File: src/rtl/mem_arbiter.sv
// Single-port memory arbiter: data beats fetch, fetch wins after STARVE_MAX data grants; LATENCY+3 cycles per access.
// No backpressure on the memory side; requesters hold req until their ready pulse, stall_* freeze the pipeline meanwhile.
module mem_arbiter #(
  parameter int ADDR_W     = 32,
  parameter int DATA_W     = 32,
  parameter int LATENCY    = 2,
  parameter int STARVE_MAX = 2
) (
  input  logic              clk,
  input  logic              reset,
  input  logic              if_req,
  input  logic [ADDR_W-1:0] if_addr,
  output logic [DATA_W-1:0] if_rdata,
  output logic              if_ready,
  input  logic              d_req,
  input  logic              d_we,
  input  logic [ADDR_W-1:0] d_addr,
  input  logic [DATA_W-1:0] d_wdata,
  output logic [DATA_W-1:0] d_rdata,
  output logic              d_ready,
  output logic              stall_if,
  output logic              stall_d,
  output logic              busy,
  output logic              mem_en,
  output logic              mem_we,
  output logic [ADDR_W-1:0] mem_addr,
  output logic [DATA_W-1:0] mem_wdata,
  input  logic [DATA_W-1:0] mem_rdata
);

  localparam int WC_W = $clog2(LATENCY + 1);
  localparam int SC_W = $clog2(STARVE_MAX + 1);

  typedef enum logic [1:0] {IDLE, ISSUE, WAIT, DONE} state_t;

  state_t            state_q, state_d;
  logic              owner_d;
  logic [WC_W-1:0]   wait_cnt;
  logic [SC_W-1:0]   starve_cnt;
  logic              any_req, grant_d, last_wait;

  assign any_req   = if_req | d_req;
  assign grant_d   = d_req & (~if_req | (starve_cnt != SC_W'(STARVE_MAX)));
  assign last_wait = (state_q == WAIT) && (wait_cnt == WC_W'(1));

  assign stall_if = if_req & ~if_ready;
  assign stall_d  = d_req & ~d_ready;

  always_ff @(posedge clk) begin
    if (reset) state_q <= IDLE;
    else       state_q <= state_d;
  end

  always_comb begin
    state_d = state_q;
    case (state_q)
      IDLE:    if (any_req) state_d = ISSUE;
      ISSUE:   state_d = WAIT;
      WAIT:    if (last_wait) state_d = DONE;
      DONE:    state_d = IDLE;
      default: state_d = IDLE;
    endcase
  end

  always_ff @(posedge clk) begin
    if (reset) begin
      owner_d    <= 1'b0;
      wait_cnt   <= '0;
      starve_cnt <= '0;
      mem_en     <= 1'b0;
      mem_we     <= 1'b0;
      mem_addr   <= '0;
      mem_wdata  <= '0;
      if_rdata   <= '0;
      d_rdata    <= '0;
      if_ready   <= 1'b0;
      d_ready    <= 1'b0;
      busy       <= 1'b0;
    end else begin
      mem_en   <= 1'b0;
      if_ready <= 1'b0;
      d_ready  <= 1'b0;
      busy     <= (state_d != IDLE);
      case (state_q)
        IDLE: begin
          if (any_req) begin
            owner_d   <= grant_d;
            mem_en    <= 1'b1;
            mem_addr  <= grant_d ? d_addr : if_addr;
            mem_we    <= grant_d & d_we;
            mem_wdata <= grant_d ? d_wdata : '0;
            // Count only data grants that made a waiting fetch lose.
            if (grant_d && if_req) begin
              if (starve_cnt != SC_W'(STARVE_MAX)) starve_cnt <= starve_cnt + SC_W'(1);
            end else begin
              starve_cnt <= '0;
            end
          end
        end
        ISSUE: wait_cnt <= WC_W'(LATENCY);
        WAIT: begin
          wait_cnt <= wait_cnt - WC_W'(1);
          if (last_wait) begin
            if (owner_d) begin
              if (!mem_we) d_rdata <= mem_rdata;
              d_ready <= 1'b1;
            end else begin
              if_rdata <= mem_rdata;
              if_ready <= 1'b1;
            end
          end
        end
        default: ;
      endcase
    end
  end

endmodule

File: config.mk
export PLATFORM = asap7
export DESIGN_NAME = mem_arbiter
export DESIGN_NICKNAME = d
export VERILOG_FILES = /design/src/rtl/mem_arbiter.sv
export SDC_FILE = /design/constraint.sdc
export NUM_CORES = 1
export LEC_CHECK = 0
export BUFFER_PORTS_ARGS = -buffer_cell BUFx2_ASAP7_75t_R
export CAP_MARGIN = 20
export CORE_ASPECT_RATIO = 0.8
export CORE_MARGIN = 2
export CORE_UTILIZATION = 23
export CORNER = TC
export DETAILED_ROUTE_END_ITERATION = 8
export SLEW_MARGIN = 20
export SYNTH_ARGS = -nofsm -noshare
export SYNTH_HDL_FRONTEND = slang
export SYNTH_SLANG_ARGS = --single-unit
export TNS_END_PERCENT = 1
File: constraint.sdc
# times in ps, capacitances in fF
create_clock -name clk -period 391 [get_ports clk]
set_input_delay 39.1 -clock clk [delete_from_list [all_inputs] [get_ports clk]]
set_output_delay 39.1 -clock clk [all_outputs]
set_load 1 [all_outputs]
==> impl_metrics.yaml, run 1 <==
final_layout:
  nets: 1235
  final_cell_mix: "BUFx2 (395), INVx1 (141), DFFHQNx1 (140)"
  drive_above_1_share: 0.558
  final_cell_area_um2: 126
  post-route-util: 0.331
  regArea_um2: 40.8
  multiInputGateArea_um2: 37.6
  n_fill_cell: 1768
  insertedDiodeCount: 0
  area_growth_pct: 40.3
  stdcell_count: 1243
  final_common_cell: "BUFx2"
cts:
  cts_tree: "built"
  cts-root-buf: "BUFx8"
  clock_path_buffers: 2
  htree_num_levels: 4
  cts_setup_buffers: 0
  clock_latency_ps: 79
  hold_buffers: 122
  cts_resized: 0
  clock_sinks: 140
  numCtsBuffers: 17
  path_clk_slew_ps: 13
synthesis:
  synth.top_cell.area_share: 0.455
  mappedNetlistArea_um2: 89.8
  synth_adder_area_share: 0
  synth_comb_area_leader: "simple AND/OR/NAND/NOR gates"
  syn_inst: 734
  yosysSeqAreaShare: 0.455
  yosys.area.top_type: "DFFHQNx1"
  ys_warn_count: 1
  syn_avg_cell_area_um2: 0.122
  synthDistinctLibCells: 23
  ys_ff_latch: 140
  synth_top_cells_by_area: "DFFHQNx1 (45%), OR3x1 (9.4%), OA211x2 (8.7%)"
  synth_compound_area_frac: 0.173
  syn_nets: 867
  synthXorXnorAreaFrac: 0.00357
  synth-simple-area-share: 0.242
routing:
  wl_m4_um: 428
  wl_um: 2770
  drtIter0Drc: 117
  m3_length_um: 1120
  drc: 0
  dr_total_vias: 7813
  wire_per_inst_um: 2.23
  vias_per_cell: 6.29
  first_pass_iters: 2
  m2_length_um: 1030
  final_antenna_net_count: 0
power:
  max-vdd-ir-drop_mv: 5.32
  total_power_mw: 1.30
  netSwitchingPower_mw: 0.345
  clock_power_share: 0.427
  power.internal_mw: 0.955
  p_leak_nw: 125
  seqPwrFrac: 0.374
  swShare: 0.266
  power_density_nw_per_um2: 10300
  p_comb_frac: 0.199
setup_path:
  required_ps: 454
  endpoint_kind: "flop"
  critPathMaxFanout: 65
  criticalPathCategory: "reg2reg"
  worstPathArrival_ps: 377
  worst_setup_path_start_kind: "flop"
  ff2ff_setup_slack_ps: 76
placement:
  gp_congestion: 0.540
  port_buffers: 267
  placed_cells: 1083
  dpl.hpwl_um: 1960
  place_area_um2: 110
  pre_cts_ws_ps: 108
run:
  cap_violations: 0
die:
  die_h_um: 21.7
  core_um2: 381
  rows: 64
  start_util: 0.236
  die_w_um: 26.1
  die_area_um2: 566
  pin_count: 268
sta:
  rsz0062_at_grt: "false"
  postLayoutSetupSlackWorst_ps: 76.2
  finalHoldWorstSlack_ps: 3.31
  final.setup.tns_ps: 0
  clock_skew_ps: 6.33
  fmax_ghz: 3.18
  slew_headroom: 0.451
  hold_viol_final: 0
  tightest_slew_ps: 176
  min_period_ps: 315
  final_max_slew_viol_count: 0
  setup_violations: 0
  period_share: 0.805
grt:
  grt_overflow: 0
  grt_pass1_vias: 7156
  grt_pass1_wl_um: 4110
  track_usage: 0.0581
  grt_max_degree: 68
min_path:
  hold_class: "in2reg"
outcome:
  outcome: "completed"
[Yosys cell counts]
cell / number
AND2x2: 41
AND2x4: 1
AND3x1: 68
AND5x1: 1
AO21x1: 3
AOI211x1: 1
AOI21x1: 2
BUFx2: 44
BUFx3: 8
BUFx6f: 8
DFFHQNx1: 140
INVx1: 142
INVx4: 1
NAND2x1: 34
NOR2x1: 2
OA211x2: 67
OA21x2: 68
OAI21x1: 1
OR3x1: 97
OR4x1: 2
OR5x1: 1
XNOR2x2: 1
XOR2x2: 1
[worst paths after layout]
kind / from / to / cells after the start
setup / recovery: state_q[0] / if_rdata[10] / 5
hold / removal: d_addr[25] / mem_addr[25] / 3
setup reg to reg: state_q[0] / if_rdata[10] / 5
hold reg to reg: owner_d / d_ready / 2
[metal layers]
layer,share of wire,vias to the layer above,track usage
M1,-,3131,-
M5,0.066,2,0.0247
M6,0,2,0
M2,0.37,3966,0.121
M3,0.41,546,0.0965
M7,0,-,0
M4,0.15,166,0.0467
[logic make-up (layout without fill, tap and decap cells)]
kind of cell,count (synthesis),after routing
flip-flops,140,140
AND/OR/NAND/NOR,247,247
AO/OA/AOI/OAI,142,142
XOR/XNOR,2,2
buffers and inverters,203,584
[power by group through the flow]
stage          clock [mW]  combinational, mW  sequential (mW)
6_report            0.555              0.259            0.486
5_1_grt             0.578              0.274            0.486
4_1_cts             0.563              0.260            0.486
3_5_place_dp            0              0.229            0.497
3_3_place_gp            0              0.230            0.497
2_1_floorplan           0              0.162            0.495
[worst max-delay path, stage by stage, from the launching register on]
cell      delay, ps
DFFHQNx1         83
INVx4            16
OR5x1            51
BUFx6f           35
NAND2x1          32
OA211x2          32
[final cells by class]
| cell class | count | area share |
|---|---|---|
| sequential | 140 | 0.324 |
| tap | 128 | 0.0296 |
| clock inverter | 12 | 0.00810 |
| inverter | 143 | 0.0502 |
| multi-input combinational | 391 | 0.299 |
| timing repair buffer | 409 | 0.241 |
| clock buffer | 20 | 0.0481 |
[flip-flops by register name, summed over array words and instances (netlist names)]
signal / cells
d_rdata: 32
if_rdata: 32
mem_addr: 32
mem_wdata: 32
starve_cnt: 2
state_q: 2
wait_cnt: 2
busy: 1
d_ready: 1
if_ready: 1
mem_en: 1
mem_we: 1
owner_d: 1
No activity file was read; power rests on OpenSTA's default activity.
==> run 2, diff against run 1 <==
clock period = 305 ps   (was 391 ps; I/O delays follow)
==> impl_metrics.yaml, run 2 (same netlist as run 1, synthesis figures left out) <==
power:
  max-vdd-ir-drop_mv: 6.48
  power_density_nw_per_um2: 13300
  total_power_mw: 1.74
  p_leak_nw: 130
routing:
  drtIter0Drc: 130
  first_pass_iters: 4
  drc: 0
  wire_per_inst_um: 2.19
  wl_um: 2800
  vias_per_cell: 6.23
  final_antenna_net_count: 0
  dr_total_vias: 7976
final_layout:
  insertedDiodeCount: 0
  final_common_cell: "BUFx2"
  regArea_um2: 40.8
  final_cell_mix: "BUFx2 (430), INVx1 (141), DFFHQNx1 (140)"
  n_fill_cell: 1716
  area_growth_pct: 45.5
  multiInputGateArea_um2: 37.6
  nets: 1272
  post-route-util: 0.343
  drive_above_1_share: 0.572
setup_path:
  reg2reg_depth: 5
  worst_setup_path_start_kind: "flop"
  worstPathArrival_ps: 355
  critPathMaxFanout: 65
  rr_endpoint: "if_rdata[9]"
  endpoint_kind: "flop"
  cp-endpoint: "if_rdata[9]"
  ff2ff_setup_slack_ps: 16
  required_ps: 370
  reg2reg_from: "state_q[0]"
  cp-startpoint: "state_q[0]"
  criticalPathCategory: "reg2reg"
cts:
  cts_tree: "built"
  clock_sinks: 140
  numCtsBuffers: 17
  cts_resized: 0
  clock_latency_ps: 81
  clock_path_buffers: 2
  path_clk_slew_ps: 15
  htree_num_levels: 4
  cts-root-buf: "BUFx8"
sta:
  rsz0062_at_grt: "false"
  clock_skew_ps: 6.42
  period_share: 0.949
  tightest_slew_ps: 143
  final_max_slew_viol_count: 0
  hold_viol_final: 0
  postLayoutSetupSlackWorst_ps: 15.6
  fmax_ghz: 3.45
  setup_violations: 0
  min_period_ps: 289
  final.setup.tns_ps: 0
  slew_headroom: 0.553
grt:
  grt_pass1_wl_um: 4210
  grt_max_degree: 68
  track_usage: 0.0593
  grt_overflow: 0
  grt_pass1_vias: 7512
placement:
  gp_congestion: 0.548
  port_buffers: 267
  dpl.hpwl_um: 1960
  pre_cts_ws_ps: 38.5
run:
  cap_violations: 0
die:
  die_h_um: 21.7
  die_w_um: 26.1
  core_um2: 381
  die_area_um2: 566
  pin_count: 268
  rows: 64
  start_util: 0.236
min_path:
  hold_class: "in2reg"
outcome:
  outcome: "completed"
[run 2: cell types whose count changed in the layout (fill, tap and decap cells not counted), moves of 2 or more]
cell	before	now
BUFx2	395	430
INVx3	9	2
BUFx3	7	10
CKINVDCx6p67	0	3
BUFx24	1	3
BUFx6f	7	5
CKINVDCx5p33	0	2
INVx6	2	4
[run 2: area by class of cell]
| cell class | instances | area share |
|---|---|---|
| multi-input combinational | 391 | 0.288 |
| clock inverter | 12 | 0.0186 |
| clock buffer | 20 | 0.0489 |
| tap | 128 | 0.0286 |
| timing repair buffer | 446 | 0.255 |
| sequential | 140 | 0.312 |
| inverter | 143 | 0.0484 |
[run 2: report_power, final]
group,switching [mW],internal [mW]
registers,0.0149,0.606
clock network,0.298,0.478
logic,0.159,0.183
[run 2: how the worst min path moves through the flow]
stage	startpoint	end	slack (ps)	cells past startpoint
after floorplan	reset	state_q[0]	49	2
after global placement	reset	state_q[0]	57	2
after detailed placement	reset	state_q[0]	57	2
after CTS	mem_rdata[3]	if_rdata[3]	0.02	3
after global routing	mem_rdata[4]	if_rdata[4]	0.3	3
final	mem_rdata[12]	if_rdata[12]	3	3
[run 2: routing by layer]
layer | GRT usage | routed length [um] | vias up
M3 | 0.102 | 1160 | 527
M1 | - | - | 3205
M5 | 0.0246 | 175 | 0
M4 | 0.0449 | 398 | 173
M6 | 0 | 0 | 0
M2 | 0.123 | 1070 | 4071
M7 | 0 | 0 | -
[run 2: critical path, stage by stage, from the launching register on]
cell	delay [ps]
DFFHQNx1	75
INVx4	14
OR5x1	56
BUFx24	36
NAND2x1	27
OA211x2	31
[run 2: timing repair]
item                                   4_1_cts  5_1_grt
endpoints found under the hold margin      130        1
hold buffers                               162        1
setup buffers                                0        0
[run 2: stage by stage]
stage	hold WS, ps	cells	area [um^2]
5_1_grt	0.328	1280	131
2_1_floorplan	49.1	734	89.8
3_5_place_dp	56.8	1085	110
6_report	3.32	1280	131
4_1_cts	0.0236	1279	131
3_3_place_gp	57.1	1085	110
==> run 3, diff against run 2 <==
clock period = 290 ps   (was 305 ps; I/O delays follow)
==> impl_metrics.yaml, run 3 (same netlist as run 1, synthesis figures left out) <==
outcome:
  outcome: "completed"
final_layout:
  n_fill_cell: 1727
  nets: 1278
  stdcell_count: 1284
  final_common_cell: "BUFx2"
  insertedDiodeCount: 0
  drive_above_1_share: 0.574
  final_cell_mix: "BUFx2 (431), INVx1 (141), DFFHQNx1 (140)"
  area_growth_pct: 45.3
sta:
  period_share: 0.962
  hold_viol_final: 0
  final.setup.tns_ps: 0
  finalHoldWorstSlack_ps: 4.80
  slew_headroom: 0.611
  rsz0062_at_grt: "false"
  tightest_slew_ps: 124
  min_period_ps: 279
  final_max_slew_viol_count: 0
  clock_skew_ps: 5.60
  fmax_ghz: 3.58
  setup_violations: 0
cts:
  hold_buffers: 163
  cts_resized: 0
  clock_latency_ps: 79
  clock_path_buffers: 2
  numCtsBuffers: 17
  cts-root-buf: "BUFx8"
  path_clk_slew_ps: 12
  clock_sinks: 140
  cts_tree: "built"
  htree_num_levels: 4
  cts_setup_buffers: 0
routing:
  m3_length_um: 1180
  wl_um: 2850
  final_antenna_net_count: 0
  vias_per_cell: 6.24
  m2_length_um: 1060
  drtIter0Drc: 207
  wl_m4_um: 424
  drc: 0
  first_pass_iters: 4
  wire_per_inst_um: 2.22
  dr_total_vias: 8016
grt:
  top_usage_layer: "M2"
  use_m4: 0.0434
  grt_pass1_vias: 7339
  grt_overflow: 0
  grt_pass1_wl_um: 4250
  track_usage: 0.0599
  m3_usage: 0.101
  globalRoutem2Util: 0.126
  grt_max_degree: 94
die:
  core_um2: 381
  rows: 64
  die_h_um: 21.7
  pin_count: 268
  die_area_um2: 566
  start_util: 0.236
  die_w_um: 26.1
min_path:
  worstHoldPathCells: 4
  hold_start: "d_wdata[11]"
  hold_class: "in2reg"
  min_to: "mem_wdata[11]"
power:
  swShare: 0.250
  max-vdd-ir-drop_mv: 6.83
  p_leak_nw: 131
  power_density_nw_per_um2: 14000
  seqPwrFrac: 0.357
  netSwitchingPower_mw: 0.458
  clock_power_share: 0.443
  p_comb_frac: 0.200
  power.internal_mw: 1.38
setup_path:
  cp.depth: 6
  slowest_stage: "DFFHQNx1"
  criticalPathCategory: "reg2reg"
  worstPathArrival_ps: 343
  crit_buf_inv: 2
  max_stage_delay_ps: 76
  endpoint_kind: "flop"
  reg2reg_depth: 6
  ff2ff_setup_slack_ps: 11
  required_ps: 354
  path_delay_family: "flip-flops"
  worstPathCellList: "AND2x4 -> OA21x2 -> BUFx6f -> OA21x2 -> AND3x1 -> BUFx2"
  reg2reg_from: "state_q[1]"
  critPathMaxFanout: 45
  cp_common_cell: "OA21x2"
  rr_endpoint: "mem_addr[3]"
  worst_setup_path_start_kind: "flop"
placement:
  placed_cells: 1091
  gp_congestion: 0.547
  port_buffers: 267
  dpl.hpwl_um: 2010
run:
  cap_violations: 0
run 3: cell count changes in the layout (fill, tap and decap cells not counted), moves of 2 or more:
cell | before | now
INVx3 | 2 | 5
CKINVDCx6p67 | 3 | 0
CKINVDCx5p33 | 2 | 0
BUFx6f | 5 | 12
INVx6 | 4 | 0
run 3: power by group through the flow:
stage / sequential, mW / clock [mW] / combinational, mW
after floorplan: 0.668 / 0 / 0.219
after global placement: 0.670 / 0 / 0.317
after global routing: 0.656 / 0.843 / 0.388
after CTS: 0.655 / 0.822 / 0.369
final: 0.655 / 0.812 / 0.367
after detailed placement: 0.670 / 0 / 0.317
run 3: layout make-up:
class / count / area, um^2 / share of cell area
Clock buffer: 24 / 7.22 / 0.0553
Clock inverter: 6 / 0.496 / 0.00380
Inverter: 143 / 6.33 / 0.0485
Multi-Input combinational cell: 391 / 37.6 / 0.288
Sequential cell: 140 / 40.8 / 0.313
Tap cell: 128 / 3.73 / 0.0286
Timing Repair Buffer: 452 / 34.3 / 0.263
run 3: worst max-delay path by stage:
stage / startpoint / end / slack, ps
after global routing: state_q[1] / mem_addr[3] / 6
after global placement: state_q[1] / mem_addr[3] / 41
after floorplan: state_q[1] / mem_wdata[14] / 48
final: state_q[1] / mem_addr[3] / 11
after CTS: state_q[1] / mem_addr[3] / 25
after detailed placement: state_q[0] / if_rdata[15] / 38
run 3: stage by stage:
stage	setup WS [ps]	cell area [um^2]	power, mW	utilization
global route	6.19	131	1.89	0.343
finish	10.9	131	1.83	0.343
detailed placement	38.1	111	0.987	0.291
global placement	41.4	111	0.986	0.291
floorplan	48.0	89.8	0.886	-
CTS	25.4	131	1.85	0.343
run 3: worst min-delay path, stage by stage:
cell and delay (ps):
BUFx2 15, BUFx2 17, AND3x1 13, OA21x2 22
run 3: metal layers:
metal,vias up,share of wire
M4,168,0.15
M7,-,0
M2,4041,0.37
M1,3215,-
M3,584,0.42
M6,4,0
M5,4,0.062
